--- config.mk ---
export PLATFORM = asap7
export DESIGN_NAME = lreq_arbiter
export DESIGN_NICKNAME = d
export VERILOG_FILES = /design/src/rtl/lreq_arbiter.sv
export SDC_FILE = /design/constraint.sdc
export NUM_CORES = 1
export LEC_CHECK = 0
export BUFFER_PORTS_ARGS = -buffer_cell BUFx2_ASAP7_75t_R
export CORE_ASPECT_RATIO = 0.5
export CORE_UTILIZATION = 51
export CORNER = WC
export CTS_BUF_LIST = BUFx4_ASAP7_75t_R BUFx8_ASAP7_75t_R BUFx16f_ASAP7_75t_R
export DETAILED_ROUTE_END_ITERATION = 10
export GPL_TIMING_DRIVEN = 0
export PLACE_DENSITY = 0.87
export SYNTH_ARGS = -nofsm -noshare
export SYNTH_HDL_FRONTEND = slang
export SYNTH_SLANG_ARGS = --single-unit
--- constraint.sdc ---
# times in ps, capacitances in fF
create_clock -name sysclk -period 440 [get_ports sysclk]
set_clock_uncertainty 15 [all_clocks]
set_input_delay 44 -clock sysclk [delete_from_list [all_inputs] [get_ports sysclk]]
set_output_delay 44 -clock sysclk [all_outputs]
set_load 1 [all_outputs]
--- src/rtl/lreq_arbiter.sv ---
// lreq_arbiter: shares the PHY link-request serializer among NREQ requesters.
// Latches one-cycle request pulses per requester, picks one round-robin and
// issues a single trigger/type/data triple. It then waits out the serializer
// length for that type plus a fixed gap before issuing the next trigger.
// Optional statistics outputs (grant_cnt, max_wait) are present only when
// LREQ_ARB_STATS_EN is defined.
module lreq_arbiter #(
  parameter int NREQ    = 3,
  parameter int GAP     = 4,
  parameter int LEN_BUS = 8,
  parameter int LEN_RD  = 10,
  parameter int LEN_WR  = 18
) (
  input  logic                 sysclk,
  input  logic                 reset,
  input  logic [NREQ-1:0]      req_trig,
  input  logic [3*NREQ-1:0]    req_type,
  input  logic [12*NREQ-1:0]   req_data,
  output logic                 lreq_trig,
  output logic [2:0]           lreq_type,
  output logic [11:0]          lreq_data,
  output logic [NREQ-1:0]      grant,
  output logic [NREQ-1:0]      pending,
  output logic                 busy,
  output logic                 overrun,
  input  logic                 ovr_clr
`ifdef LREQ_ARB_STATS_EN
  ,
  output logic [15:0]          grant_cnt,
  output logic [7:0]           max_wait
`endif
);

  localparam int PW = (NREQ > 1) ? $clog2(NREQ) : 1;
  localparam logic [PW:0] NREQ_W = (PW+1)'(NREQ);
  localparam logic [4:0]  GAP_M1 = (GAP == 0) ? 5'd0 : 5'(GAP - 1);

  // Out-of-range parameters stop elaboration.
  generate
    if (NREQ < 2 || NREQ > 8 || GAP < 0 || GAP > 31 ||
        LEN_BUS < 1 || LEN_BUS > 31 || LEN_RD < 1 || LEN_RD > 31 ||
        LEN_WR < 1 || LEN_WR > 31) begin : g_param_check
      $error("lreq_arbiter: parameter out of range");
    end
  endgenerate

  typedef enum logic [1:0] {S_IDLE, S_ISSUE, S_SHIFT, S_GAP} state_t;

  state_t          state, state_next;
  logic [4:0]      cnt, cnt_next;
  logic [PW-1:0]   rr_ptr, rr_ptr_next;
  logic [NREQ-1:0] grant_next;
  logic [2:0]      lreq_type_next;
  logic [11:0]     lreq_data_next;

  logic [2:0]      slot_type [NREQ];
  logic [11:0]     slot_data [NREQ];
  logic [2:0]      type_next [NREQ];
  logic [11:0]     data_next [NREQ];
  logic [NREQ-1:0] pend_next;
  logic [NREQ-1:0] ovr_hit;

  logic            can_grant;
  logic            grant_fire;
  logic            sel_valid;
  logic [PW-1:0]   sel_idx;
  logic [PW-1:0]   sel_off;
  logic [PW:0]     sel_sum;
  logic [NREQ-1:0] pend_rot;
  logic [NREQ-1:0] scan;

  // Serializer length minus one for the latched request type.
  function automatic logic [4:0] len_m1(input logic [2:0] t);
    case (t)
      3'd1:    return 5'(LEN_RD - 1);
      3'd2:    return 5'(LEN_WR - 1);
      default: return 5'(LEN_BUS - 1);
    endcase
  endfunction

  // Round-robin pick: rotate pending so rr_ptr sits at bit 0, take the lowest set bit.
  always_comb begin
    pend_rot  = (pending >> rr_ptr) | (pending << (NREQ_W - {1'b0, rr_ptr}));
    scan      = pend_rot;
    sel_valid = 1'b0;
    sel_off   = '0;
    for (int k = 0; k < NREQ; k++) begin
      if (!sel_valid && scan[0]) begin
        sel_valid = 1'b1;
        sel_off   = PW'(k);
      end
      scan = scan >> 1;
    end
    sel_sum = {1'b0, rr_ptr} + {1'b0, sel_off};
    if (sel_sum >= NREQ_W) sel_sum = sel_sum - NREQ_W;
    sel_idx = sel_sum[PW-1:0];
  end

  // Next-state logic; the grant step runs in IDLE and on the last gap cycle,
  // so back-to-back triggers are spaced exactly 1+LEN+GAP cycles.
  always_comb begin
    state_next     = state;
    cnt_next       = cnt;
    grant_next     = grant;
    lreq_type_next = lreq_type;
    lreq_data_next = lreq_data;
    rr_ptr_next    = rr_ptr;
    can_grant      = 1'b0;
    case (state)
      S_IDLE: can_grant = 1'b1;
      S_ISSUE: begin
        cnt_next   = len_m1(lreq_type);
        state_next = S_SHIFT;
      end
      S_SHIFT: begin
        if (cnt == 5'd0) begin
          if (GAP == 0) begin
            can_grant = 1'b1;
          end else begin
            cnt_next   = GAP_M1;
            state_next = S_GAP;
          end
        end else begin
          cnt_next = cnt - 5'd1;
        end
      end
      S_GAP: begin
        if (cnt == 5'd0) can_grant = 1'b1;
        else             cnt_next = cnt - 5'd1;
      end
      default: state_next = S_IDLE;
    endcase
    if (can_grant) begin
      if (sel_valid) begin
        grant_next     = {{(NREQ-1){1'b0}}, 1'b1} << sel_idx;
        lreq_type_next = slot_type[sel_idx];
        lreq_data_next = slot_data[sel_idx];
        rr_ptr_next    = (sel_idx == PW'(NREQ - 1)) ? '0 : sel_idx + 1'b1;
        state_next     = S_ISSUE;
      end else begin
        grant_next = '0;
        state_next = S_IDLE;
      end
    end
  end

  assign grant_fire = can_grant & sel_valid;
  assign lreq_trig  = (state == S_ISSUE);
  assign busy       = (state != S_IDLE);

  // Per-slot latch: a new pulse sets pending and overwrites the slot; set wins over grant clear.
  genvar gi;
  generate
    for (gi = 0; gi < NREQ; gi++) begin : g_slot
      logic take;
      assign take          = grant_fire && (sel_idx == PW'(gi));
      assign pend_next[gi] = req_trig[gi] | (pending[gi] & ~take);
      assign ovr_hit[gi]   = req_trig[gi] & pending[gi] & ~take;
      assign type_next[gi] = req_trig[gi] ? req_type[3*gi +: 3]   : slot_type[gi];
      assign data_next[gi] = req_trig[gi] ? req_data[12*gi +: 12] : slot_data[gi];
    end
  endgenerate

  // Control registers: state, counter, grant, presented request and rr pointer.
  always_ff @(posedge sysclk or negedge reset) begin
    if (!reset) begin
      state     <= S_IDLE;
      cnt       <= '0;
      grant     <= '0;
      lreq_type <= '0;
      lreq_data <= '0;
      rr_ptr    <= '0;
    end else begin
      state     <= state_next;
      cnt       <= cnt_next;
      grant     <= grant_next;
      lreq_type <= lreq_type_next;
      lreq_data <= lreq_data_next;
      rr_ptr    <= rr_ptr_next;
    end
  end

  // Request latches and the sticky overrun flag (a new overrun beats ovr_clr).
  always_ff @(posedge sysclk or negedge reset) begin
    if (!reset) begin
      pending   <= '0;
      slot_type <= '{default: '0};
      slot_data <= '{default: '0};
      overrun   <= 1'b0;
    end else begin
      pending   <= pend_next;
      slot_type <= type_next;
      slot_data <= data_next;
      overrun   <= (overrun & ~ovr_clr) | (|ovr_hit);
    end
  end

`ifdef LREQ_ARB_STATS_EN
  logic [7:0] wait_cnt  [NREQ];
  logic [7:0] wait_next [NREQ];

  // Per-slot wait: counts cycles spent pending, restarts at each grant.
  generate
    for (gi = 0; gi < NREQ; gi++) begin : g_wait
      assign wait_next[gi] = g_slot[gi].take ? 8'd0 :
                             (pending[gi] && wait_cnt[gi] != 8'hFF) ? wait_cnt[gi] + 8'd1 :
                             wait_cnt[gi];
    end
  endgenerate

  // Statistics: saturating trigger count and worst-case wait seen at grant.
  always_ff @(posedge sysclk or negedge reset) begin
    if (!reset) begin
      wait_cnt  <= '{default: '0};
      grant_cnt <= '0;
      max_wait  <= '0;
    end else begin
      wait_cnt <= wait_next;
      if (ovr_clr) begin
        grant_cnt <= '0;
        max_wait  <= '0;
      end else begin
        if (lreq_trig && grant_cnt != 16'hFFFF) grant_cnt <= grant_cnt + 16'd1;
        if (grant_fire && wait_cnt[sel_idx] > max_wait) max_wait <= wait_cnt[sel_idx];
      end
    end
  end
`endif

endmodule

==> results of run 1 <==
## power groups by stage
stage          combinational, µW  sequential (µW)  clock (µW)
5_1_grt                      338              228        96.4
4_1_cts                      298              224        91.7
3_3_place_gp                 262              231           0
3_5_place_dp                 268              232           0
6_report                     328              226        92.9
2_1_floorplan                208              226           0
## layout make-up
class	count	share of cell area (%)
Inverter	35	2.153
Tap cell	52	2.000
Sequential cell	76	37.99
Clock buffer	9	1.211
Tie cell	76	4.384
Clock inverter	7	0.6729
Buffer	17	2.192
Multi-Input combinational cell	212	29.19
Timing Repair Buffer	201	20.21
## layer usage
layer,up-vias,GRT usage (%),routed length [µm]
M5,4,4.097,67
M2,2419,22.62,395
M6,0,0,4
M3,499,22.56,735
M7,-,0,0
M4,83,3.825,211
M1,1662,-,-
## timing repair
action                     CTS  global route
gates cloned                 0             2
hold buffers               100             0
hold endpoints to repair    71             0
setup buffers               15             8
pin swaps                    5             7
setup endpoints to repair   24            20
resized for setup            3            15
## kinds of logic (layout without fill, tap and decap cells)
family	Yosys count	after routing	share of synthesized area, %
compound gates	109	109	22.75
other cells	1	76	0.08095
xor+xnor	1	1	0.2968
simple gates	102	102	17.43
flops	76	76	53.32
buf+inv	53	269	6.125
## worst max-delay path by stage
stage | start | to | cells after the start | slack [ps]
global route | pending[1]$_DFF_PN0_ | overrun$_DFF_PN0_ | 6 | -13
CTS | rr_ptr[1]$_DFFE_PN0P_ | overrun$_DFF_PN0_ | 6 | 1
detailed placement | cnt[0]$_DFFE_PN0P_ | rr_ptr[0]$_DFFE_PN0P_ | 8 | -83
floorplan | cnt[0]$_DFFE_PN0P_ | grant[0]$_DFFE_PN0P_ | 8 | -43
global placement | cnt[0]$_DFFE_PN0P_ | grant[0]$_DFFE_PN0P_ | 8 | -82
finish | pending[1]$_DFF_PN0_ | overrun$_DFF_PN0_ | 6 | -8
## flip-flops by register name, summed over array words and instances, names as in the netlist
name and count:
slot_data 36, lreq_data 12, slot_type 9, cnt 5, grant 3, lreq_type 3
pending 3, rr_ptr 2, state 2, overrun 1
## worst max-delay path, cell delays in order, from the launching register on
cell	delay, ps
DFFASRHQNx1	129
AO21x1	53
AO33x2	74
BUFx6f	41
OA33x2	60
OAI21x1	14
OR2x2	32
## metrics by stage
| stage | power [µW] | util (%) |
|---|---|---|
| 4_1_cts | 613.1 | 73.15 |
| 6_report | 647.1 | 74.36 |
| 5_1_grt | 663.0 | 74.36 |
| 3_3_place_gp | 493.7 | 63.07 |
| 2_1_floorplan | 433.8 | - |
| 3_5_place_dp | 499.9 | 63.71 |
## cell usage after synthesis
| cell | n |
|---|---|
| AND2x2 | 18 |
| AND3x1 | 21 |
| AND4x1 | 1 |
| AND5x2 | 1 |
| AO211x2 | 1 |
| AO21x1 | 68 |
| AO221x1 | 1 |
| AO222x2 | 1 |
| AO22x1 | 1 |
| AO33x2 | 1 |
| AOI211x1 | 1 |
| AOI21x1 | 1 |
| AOI221x1 | 15 |
| BUFx12f | 2 |
| BUFx2 | 15 |
| BUFx3 | 1 |
| DFFASRHQNx1 | 76 |
| INVx1 | 33 |
| INVx2 | 1 |
| INVx5 | 1 |
| NAND2x1 | 7 |
| NAND2x2 | 1 |
| NOR2x1 | 43 |
| NOR2x2 | 2 |
| OA211x2 | 5 |
| OA21x2 | 6 |
| OA33x2 | 1 |
| OAI21x1 | 7 |
| OR2x2 | 1 |
| OR2x6 | 1 |
| OR3x1 | 5 |
| OR4x1 | 1 |
| TIEHIx1 | 1 |
| XNOR2x2 | 1 |
==> run_results.csv, run 1 <==
group,metric,value,unit
place,dpl_worst_slack,-83.47,ps
place,gp_congestion,0.5715,
pwr,ir_drop,3.165,mV
critical_path,critical_path_required,492,ps
timing,worst_pin_slew,119.2,ps
finish,num-fill-cells,397,
finish,layout.cells.non_filler,685,
clock_tree,cts_root_buf,"BUFx4",
finish,seq_area,28.81,µm²
critical_path,crit_type,"register to register",
routing,dr.pass1.iters,4,
critical_path,reg2reg_to,"overrun$_DFF_PN0_",
critical_path,rr_startpoint,"pending[1]$_DFF_PN0_",
routing,drc,0,
timing,finalHoldViolCount,0,
finish,drive_above_1_share,44.23,%
min_path,whs_path_depth,4,
timing,slew_headroom,62.74,%
timing,fmax,2231,MHz
routing,ant_nets,0,
place,dp_hpwl,849.8,µm
clock_tree,cts_sinks,76,
timing,rsz0062_at_grt,"true",
pwr,power_frac_comb,50.7,%
finish,final_nets,679,
pwr,p_per_area,8533,nW/µm²
critical_path,end_kind,"register",
synthesis,yosys.area.top_type,"DFFASRHQNx1",
timing,worst_slack,-8.282,ps
status,status,"finished, violations left",
floorplan,die_y,9.278,µm
timing,finalMaxSlewViolations,0,
finish,final_cell_mix,"BUFx2, DFFASRHQNx1, TIEHIx1",
pwr,power_frac_seq,35.0,%
min_path,hold_path.class,"primary input to register",
synthesis,ys_seq_area_share,53.32,%
place,place_area,64.97,µm²
floorplan,die_x,16.56,µm
min_path,hp-start,"req_data[7]",
critical_path,r2r_cells,6,
pwr,pwr-share-clk,14.4,%
synthesis,ys_types,34,
finish,layout_commonest_cell,"BUFx2",
flow_run,maxCapViolations,0,
routing,vias,4667,
global_routing,overflow,0,
finish,stdcell_area,75.83,µm²
synthesis,synth_area_leaders,"DFFASRHQNx1, AO21x1, NOR2x1",
synthesis,ys_ff_latch,76,
status,failed_checks,"negative setup slack",
timing,fin_crit_sh,101.9,%
synthesis,synth-warning-count,1,
clock_tree,cts_max_path_buffers,2,
floorplan,initial_core_util,52.99,%
synthesis,synthCells,342,
floorplan,num_rows,26,
finish,multi_input_area,22.13,µm²
global_routing,first_global_vias,4255,
timing,period_minus_slack,448.3,ps
global_routing,grt_use_total,10.86,%
clock_tree,htree_num_levels,3,
floorplan,fp.coreArea,102.0,µm²
clock_tree,numCtsBuffers,9,
finish,antenna_cells,0,
pwr,p_sw,250.9,µW
critical_path,cp.arrival,500,ps
global_routing,grt_pass1_wl,2112,µm
pwr,power.leakage,0.7329,µW
routing,wirelength,1413,µm
min_path,worstHoldEndpoint,"slot_data[31]$_DFFE_PN0P_",
synthesis,synth.top_cell.area_share,53.32,%
routing,drt_iter0_drc,144,
timing,fin_tns_setup,-50.77,ps
critical_path,startpoint_type,"register",
routing,vias_per_cell,6.813,
global_routing,grt_max_degree,31,
pwr,p_int,395.4,µW
synthesis,syn_area,54.03,µm²
synthesis,synth.avg_cell_area,0.1580,µm²
floorplan,ios,75,
clock_tree,cts.reportedPaths.clkPinSlew,39,ps
routing,post_drt_wl_per_cell,2.063,µm
floorplan,die-area,153.6,µm²
timing,whs,7.916,ps
clock_tree,cts_tree,"done",
clock_tree,clk_latency,95,ps
place,numPortBuffers,74,
critical_path,r2r_setup_slack,-8,ps
critical_path,cp_max_fo,10,
pwr,switching_share,38.78,%
finish,area_growth,40.34,%
timing,setup_viol,13,
place,dp.cells,545,
Note: power is estimated with default switching activity, not from simulation.
==> inputs of run 2 (changes only) <==
Settings changed: ABC_AREA set to 1, CORE_UTILIZATION 51 to 52, PLACE_DENSITY 0.87 to 0.88, SKIP_CTS_REPAIR_TIMING set to 1.
==> run_results.csv, run 2 <==
group,metric,value,unit
status,status,"finished, violations left",
status,failed_checks,"negative setup slack",
min_path,whs_path_depth,4,
global_routing,first_global_vias,3887,
timing,fin_tns_setup,-2559,ps
clock_tree,cts_tree,"done",
critical_path,r2r_cells,12,
timing,setup_viol,24,
finish,area_growth,40.44,%
critical_path,cp.arrival,614,ps
global_routing,grt_use_total,9.021,%
timing,finalHoldViolCount,0,
clock_tree,cts_max_path_buffers,2,
finish,final_cell_mix,"BUFx2, DFFASRHQNx1, TIEHIx1",
routing,drc,0,
timing,period_minus_slack,567.4,ps
clock_tree,htree_num_levels,3,
synthesis,ys_ff_latch,76,
pwr,p_per_area,9139,nW/µm²
routing,wirelength,1369,µm
synthesis,synth_ff_type,"DFFASRHQNx1",
critical_path,end_kind,"register",
critical_path,cp_num_buf_inv,4,
min_path,hold_path.class,"primary input to register",
floorplan,die_x,16.87,µm
synthesis,synthCells,392,
flow_run,maxCapViolations,0,
synthesis,synth-async-reset-ratio,100.0,%
routing,post_drt_wl_per_cell,1.833,µm
place,dp_hpwl,882.9,µm
place,gp_congestion,0.5871,
critical_path,critical_path_required,487,ps
global_routing,grt_max_degree,26,
finish,antenna_cells,0,
routing,vias_per_cell,6.489,
clock_tree,cts_root_buf,"BUFx4",
finish,final_nets,739,
global_routing,grt_pass1_wl,1818,µm
floorplan,num_rows,27,
pwr,ir_drop,3.473,mV
synthesis,synth-warning-count,1,
routing,vias,4847,
finish,num-fill-cells,442,
pwr,power.leakage,0.8086,µW
timing,worst_pin_slew,113.7,ps
routing,dr.pass1.iters,4,
critical_path,startpoint_type,"register",
synthesis,ys_seq_area_share,50.10,%
clock_tree,numCtsBuffers,9,
routing,drt_iter0_drc,106,
floorplan,initial_core_util,53.31,%
synthesis,syn_area,57.50,µm²
floorplan,die_y,9.436,µm
clock_tree,cts_sinks,76,
critical_path,path_cells,"BUFx12f -> NAND2x2 -> OAI21x1 -> NOR2x1 -> OAI21x1 -> NAND2x2 -> INVx2 -> OAI21x1 -> INVx4 -> BUFx6f -> AO21x1 -> OAI21x1",
finish,drive_above_1_share,41.27,%
synthesis,synth.most_common_cell,"DFFASRHQNx1",
synthesis,ys_types,30,
critical_path,cp.depth,12,
clock_tree,cts.reportedPaths.clkPinSlew,34,ps
timing,fmax,1762,MHz
synthesis,synth.avg_cell_area,0.1467,µm²
timing,worst_slack,-127.4,ps
critical_path,crit_path_top_delay_cell,"DFFASRHQNx1",
timing,fin_crit_sh,129.0,%
critical_path,slowest_delay,117,ps
synthesis,synth_area_leaders,"DFFASRHQNx1, AO21x1, NOR2x1",
finish,largest_reg_flops,36,
place,numPortBuffers,74,
floorplan,ios,75,
critical_path,rr_startpoint,"rr_ptr[0]$_DFFE_PN0P_",
min_path,hp-start,"req_trig[2]",
synthesis,yosys.area.top_type,"DFFASRHQNx1",
critical_path,crit_type,"register to register",
routing,ant_nets,0,
synthesis,synth.top_cell.area_share,50.10,%
timing,rsz0062_at_grt,"true",
synthesis,yosys-top-cells-count,"DFFASRHQNx1, AO21x1, NOR2x1",
critical_path,critPathLaunch,"rr_ptr[0]$_DFFE_PN0P_",
global_routing,overflow,0,
finish,layout_commonest_cell,"BUFx2",
finish,top_regs,"slot_data: 36 flops, lreq_data: 12 flops, slot_type: 9 flops",
place,dpl_worst_slack,-144.8,ps
critical_path,critPathTopFamily,"compound AO/OA/AOI/OAI gates",
clock_tree,clk_latency,93,ps
critical_path,crit_top_cell,"OAI21x1",
timing,slew_headroom,64.48,%
timing,finalMaxSlewViolations,0,
critical_path,cp_max_fo,10,
floorplan,fp.coreArea,107.9,µm²
finish,regMostFlops,"slot_data",
floorplan,die-area,159.2,µm²
==> run 2: cell count changes after synthesis, sizes merged, moves of 5 or more <==
cell    change
NAND2      +20
OAI21      +19
AND3       -18
AOI22      +16
INV        +16
AOI221     -15
NOR2       +14
AOI21      +12
OA211       -5
==> run 2: final timing paths <==
path                                             end  slack [ps]
min in group asynchronous         cnt[1]$_DFFE_PN0P_          19
hold / removal                  pending[2]$_DFF_PN0_           5
setup reg to reg            lreq_type[2]$_DFFE_PN0P_        -127
setup / recovery            lreq_type[2]$_DFFE_PN0P_        -127
hold reg to reg            lreq_data[10]$_DFFE_PN0P_          86
max in group asynchronous  slot_data[12]$_DFFE_PN0P_         276
==> run 2: logic make-up (layout without fill, tap and decap cells) <==
logic type	Yosys count	after routing	share of synthesized area, %
buffers and inverters	69	294	7.074
xor gates and xnor gates	2	2	0.5578
DFF	76	76	50.10
other	1	76	0.07606
and+or+nand+nor	112	112	18.00
AOI/OAI and AO/OA	132	133	24.19
==> run 2: area by class of cell <==
cell class	count	area [µm²]	share of cell area (%)
tap	54	1.575	1.950
clock inverter	3	0.2479	0.3069
tie	76	3.324	4.116
inverter	51	2.420	2.997
timing repair buffer	209	15.95	19.75
sequential	76	28.81	35.67
buffer	18	1.968	2.437
clock buffer	13	1.473	1.823
multi-input combinational	247	24.99	30.94
==> run 2: power by group <==
| part | switching [µW] | leakage (µW) | internal (µW) |
|---|---|---|---|
| sequential | 25.4 | 0.183 | 194 |
| combinational | 219 | 0.597 | 195 |
| clock | 54.7 | 0.0286 | 49.5 |
==> run 2: worst reg2reg max path, stage delays in order (launching register included) <==
cell and delay, ps:
DFFASRHQNx1 117, BUFx12f 46, NAND2x2 19, OAI21x1 40, NOR2x1 29, OAI21x1 33, NAND2x2 29, INVx2 24
OAI21x1 58, INVx4 30, BUFx6f 37, AO21x1 37, OAI21x1 22
==> run 2: per-stage QoR <==
stage	total power, µW	hold slack (ps)	utilization [%]	instances	cell area, µm²
after floorplan	507.9	0.7522	-	467	61.22
final	738.1	4.841	74.87	747	80.76
after global placement	566.4	63.67	63.22	595	68.19
after global routing	763.4	3.604	74.87	747	80.76
after CTS	675.7	-69.13	65.53	614	70.68
after detailed placement	574.0	36.46	63.94	598	68.96
==> run 2: routing by layer <==
metal,wire (µm),track usage (%)
M5,71,3.529
M4,173,3.475
M3,699,17.93
M2,426,19.32
M6,0,0
M7,0,0
==> inputs of run 3 (changes only) <==
Settings changed: CORE_UTILIZATION 52 to 55, CTS_CLUSTER_DIAMETER set to 10.
Clock period 440 ps to 710 ps, I/O delays scaled along.
==> run_results.csv, run 3 (synthesized netlist as in run 2, its figures left out) <==
group,metric,value,unit
status,status,"finished clean",
flow_run,maxCapViolations,0,
timing,fmax,1667,MHz
clock_tree,clk_latency,94,ps
finish,layout_commonest_cell,"BUFx2",
critical_path,rr_startpoint,"pending[0]$_DFF_PN0_",
pwr,power.leakage,0.6858,µW
timing,fin_crit_sh,84.51,%
clock_tree,cts.reportedPaths.clkPinSlew,34,ps
critical_path,r2r_cells,11,
min_path,hp-start,"req_data[32]",
finish,final_cell_mix,"BUFx2, DFFASRHQNx1, TIEHIx1",
critical_path,startpoint_type,"register",
floorplan,die_y,9.230,µm
global_routing,grt_max_degree,32,
routing,drt-m2-wl,381,µm
timing,worst_pin_slew,153.5,ps
critical_path,cp_num_buf_inv,3,
clock_tree,htree_num_levels,3,
floorplan,initial_core_util,56.81,%
floorplan,die-area,151.9,µm²
critical_path,crit_type,"register to register",
critical_path,critical_path_required,760,ps
critical_path,end_kind,"register",
floorplan,fp.coreArea,101.2,µm²
min_path,worstHoldEndpoint,"slot_data[8]$_DFFE_PN0P_",
pwr,power.total,412.1,µW
finish,drive_above_1_share,32.40,%
finish,top_regs,"slot_data: 36 flops, lreq_data: 12 flops, slot_type: 9 flops",
place,gp_congestion,0.5550,
floorplan,ios,75,
finish,num-fill-cells,502,
clock_tree,cts_max_path_buffers,2,
timing,period_minus_slack,600.0,ps
routing,vias,4259,
timing,worst_slack,110.0,ps
critical_path,slowest_delay,139,ps
clock_tree,cts_sinks,76,
clock_tree,numCtsBuffers,9,
finish,area_growth,27.86,%
timing,rsz0062_at_grt,"false",
global_routing,grt_use_total,9.441,%
critical_path,r2r_setup_slack,110,ps
routing,drc,0,
critical_path,critPathTopFamily,"compound AO/OA/AOI/OAI gates",
timing,finalMaxSlewViolations,0,
timing,fin_tns_setup,0,ps
critical_path,reg2reg_to,"lreq_data[8]$_DFFE_PN0P_",
timing,whs,13.05,ps
routing,m4_length,132,µm
floorplan,die_x,16.46,µm
clock_tree,cts_root_buf,"BUFx4",
timing,finalHoldViolCount,0,
timing,setup_viol,0,
critical_path,crit_top_cell,"OAI21x1",
global_routing,first_global_vias,3902,
routing,post_drt_wl_per_cell,1.753,µm
global_routing,grt_pass1_wl,1805,µm
routing,drt_iter0_drc,183,
finish,final_nets,655,
pwr,p_per_area,5604,nW/µm²
critical_path,crit_path_top_delay_cell,"DFFASRHQNx1",
routing,vias_per_cell,6.453,
place,dp_hpwl,862.2,µm
min_path,whs_path_depth,3,
floorplan,num_rows,26,
pwr,ir_drop,2.179,mV
finish,antenna_cells,0,
routing,dr.pass1.iters,4,
global_routing,overflow,0,
clock_tree,cts_tree,"done",
finish,largest_reg_flops,36,
critical_path,cp.arrival,650,ps
routing,wirelength,1157,µm
critical_path,path_cells,"INVx4 -> NAND2x2 -> NAND2x1 -> NOR2x1 -> OAI21x1 -> AOI21x1 -> OAI21x1 -> INVx4 -> BUFx6f -> AO21x1 -> OAI21x1",
min_path,hold_path.class,"primary input to register",
critical_path,cp_max_fo,10,
timing,slew_headroom,52.03,%
place,numPortBuffers,74,
routing,ant_nets,0,
place,dpl_worst_slack,116.6,ps
finish,regMostFlops,"slot_data",
routing,wl_m3,578,µm
==> run 3: cell types whose count changed in the layout (fill, tap and decap cells not counted), sizes merged <==
| cell | previous run | this run |
|---|---|---|
| OAI21 | 27 | 26 |
| INV | 54 | 53 |
| BUF | 240 | 157 |
==> run 3: how the worst max path moves through the flow <==
stage          cells past startpoint  slack [ps]                   from                        end
3_3_place_gp                      12         122  rr_ptr[0]$_DFFE_PN0P_   lreq_data[8]$_DFFE_PN0P_
2_1_floorplan                     12         166  rr_ptr[0]$_DFFE_PN0P_   lreq_type[0]$_DFFE_PN0P_
4_1_cts                           11         112   pending[0]$_DFF_PN0_   lreq_type[0]$_DFFE_PN0P_
6_report                          11         110   pending[0]$_DFF_PN0_   lreq_data[8]$_DFFE_PN0P_
5_1_grt                           11          86   pending[0]$_DFF_PN0_  lreq_data[11]$_DFFE_PN0P_
3_5_place_dp                      12         117  rr_ptr[0]$_DFFE_PN0P_  lreq_data[11]$_DFFE_PN0P_
==> run 3: layer usage <==
layer	track usage (%)	part of all wire, %	vias up
M2	20.86	33	2281
M1	-	-	1614
M3	18.02	50	297
M4	4.155	11	67
M7	0	0	-
M6	0	0	0
M5	3.528	5.6	0
==> run 3: final cells by class <==
cell class | count | area [µm²] | share of cell area [%]
sequential | 76 | 28.81 | 39.18
multi-input combinational | 246 | 24.58 | 33.43
timing repair buffer | 126 | 9.696 | 13.19
tie | 76 | 3.324 | 4.521
inverter | 51 | 2.406 | 3.272
buffer | 18 | 1.662 | 2.261
tap | 52 | 1.516 | 2.062
clock buffer | 13 | 1.400 | 1.904
clock inverter | 2 | 0.1312 | 0.1785
==> run 3: where the power goes <==
| group | internal (µW) | leakage (µW) | switching [µW] |
|---|---|---|---|
| combinational | 94.3 | 0.478 | 121 |
| sequential | 120 | 0.183 | 15.6 |
| clock | 28.1 | 0.0249 | 32.1 |
| total | 243 | 0.686 | 169 |
==> run 3: worst reg2reg max path, stage delays in order (launching register included) <==
cell         delay [ps]
DFFASRHQNx1         139
INVx4                38
NAND2x2              22
NAND2x1              32
NOR2x1               27
OAI21x1              46
AOI21x1              31
OAI21x1              79
INVx4                43
BUFx6f               42
AO21x1               39
OAI21x1              19
==> run 3: per-stage QoR <==
| stage | std cells | util, % | instance area, µm² |
|---|---|---|---|
| after floorplan | 467 | - | 60.78 |
| after global placement | 593 | 66.88 | 67.69 |
| after detailed placement | 595 | 67.53 | 68.35 |
| after CTS | 610 | 69.04 | 69.88 |
| after global routing | 660 | 72.64 | 73.53 |
| final | 660 | 72.64 | 73.53 |
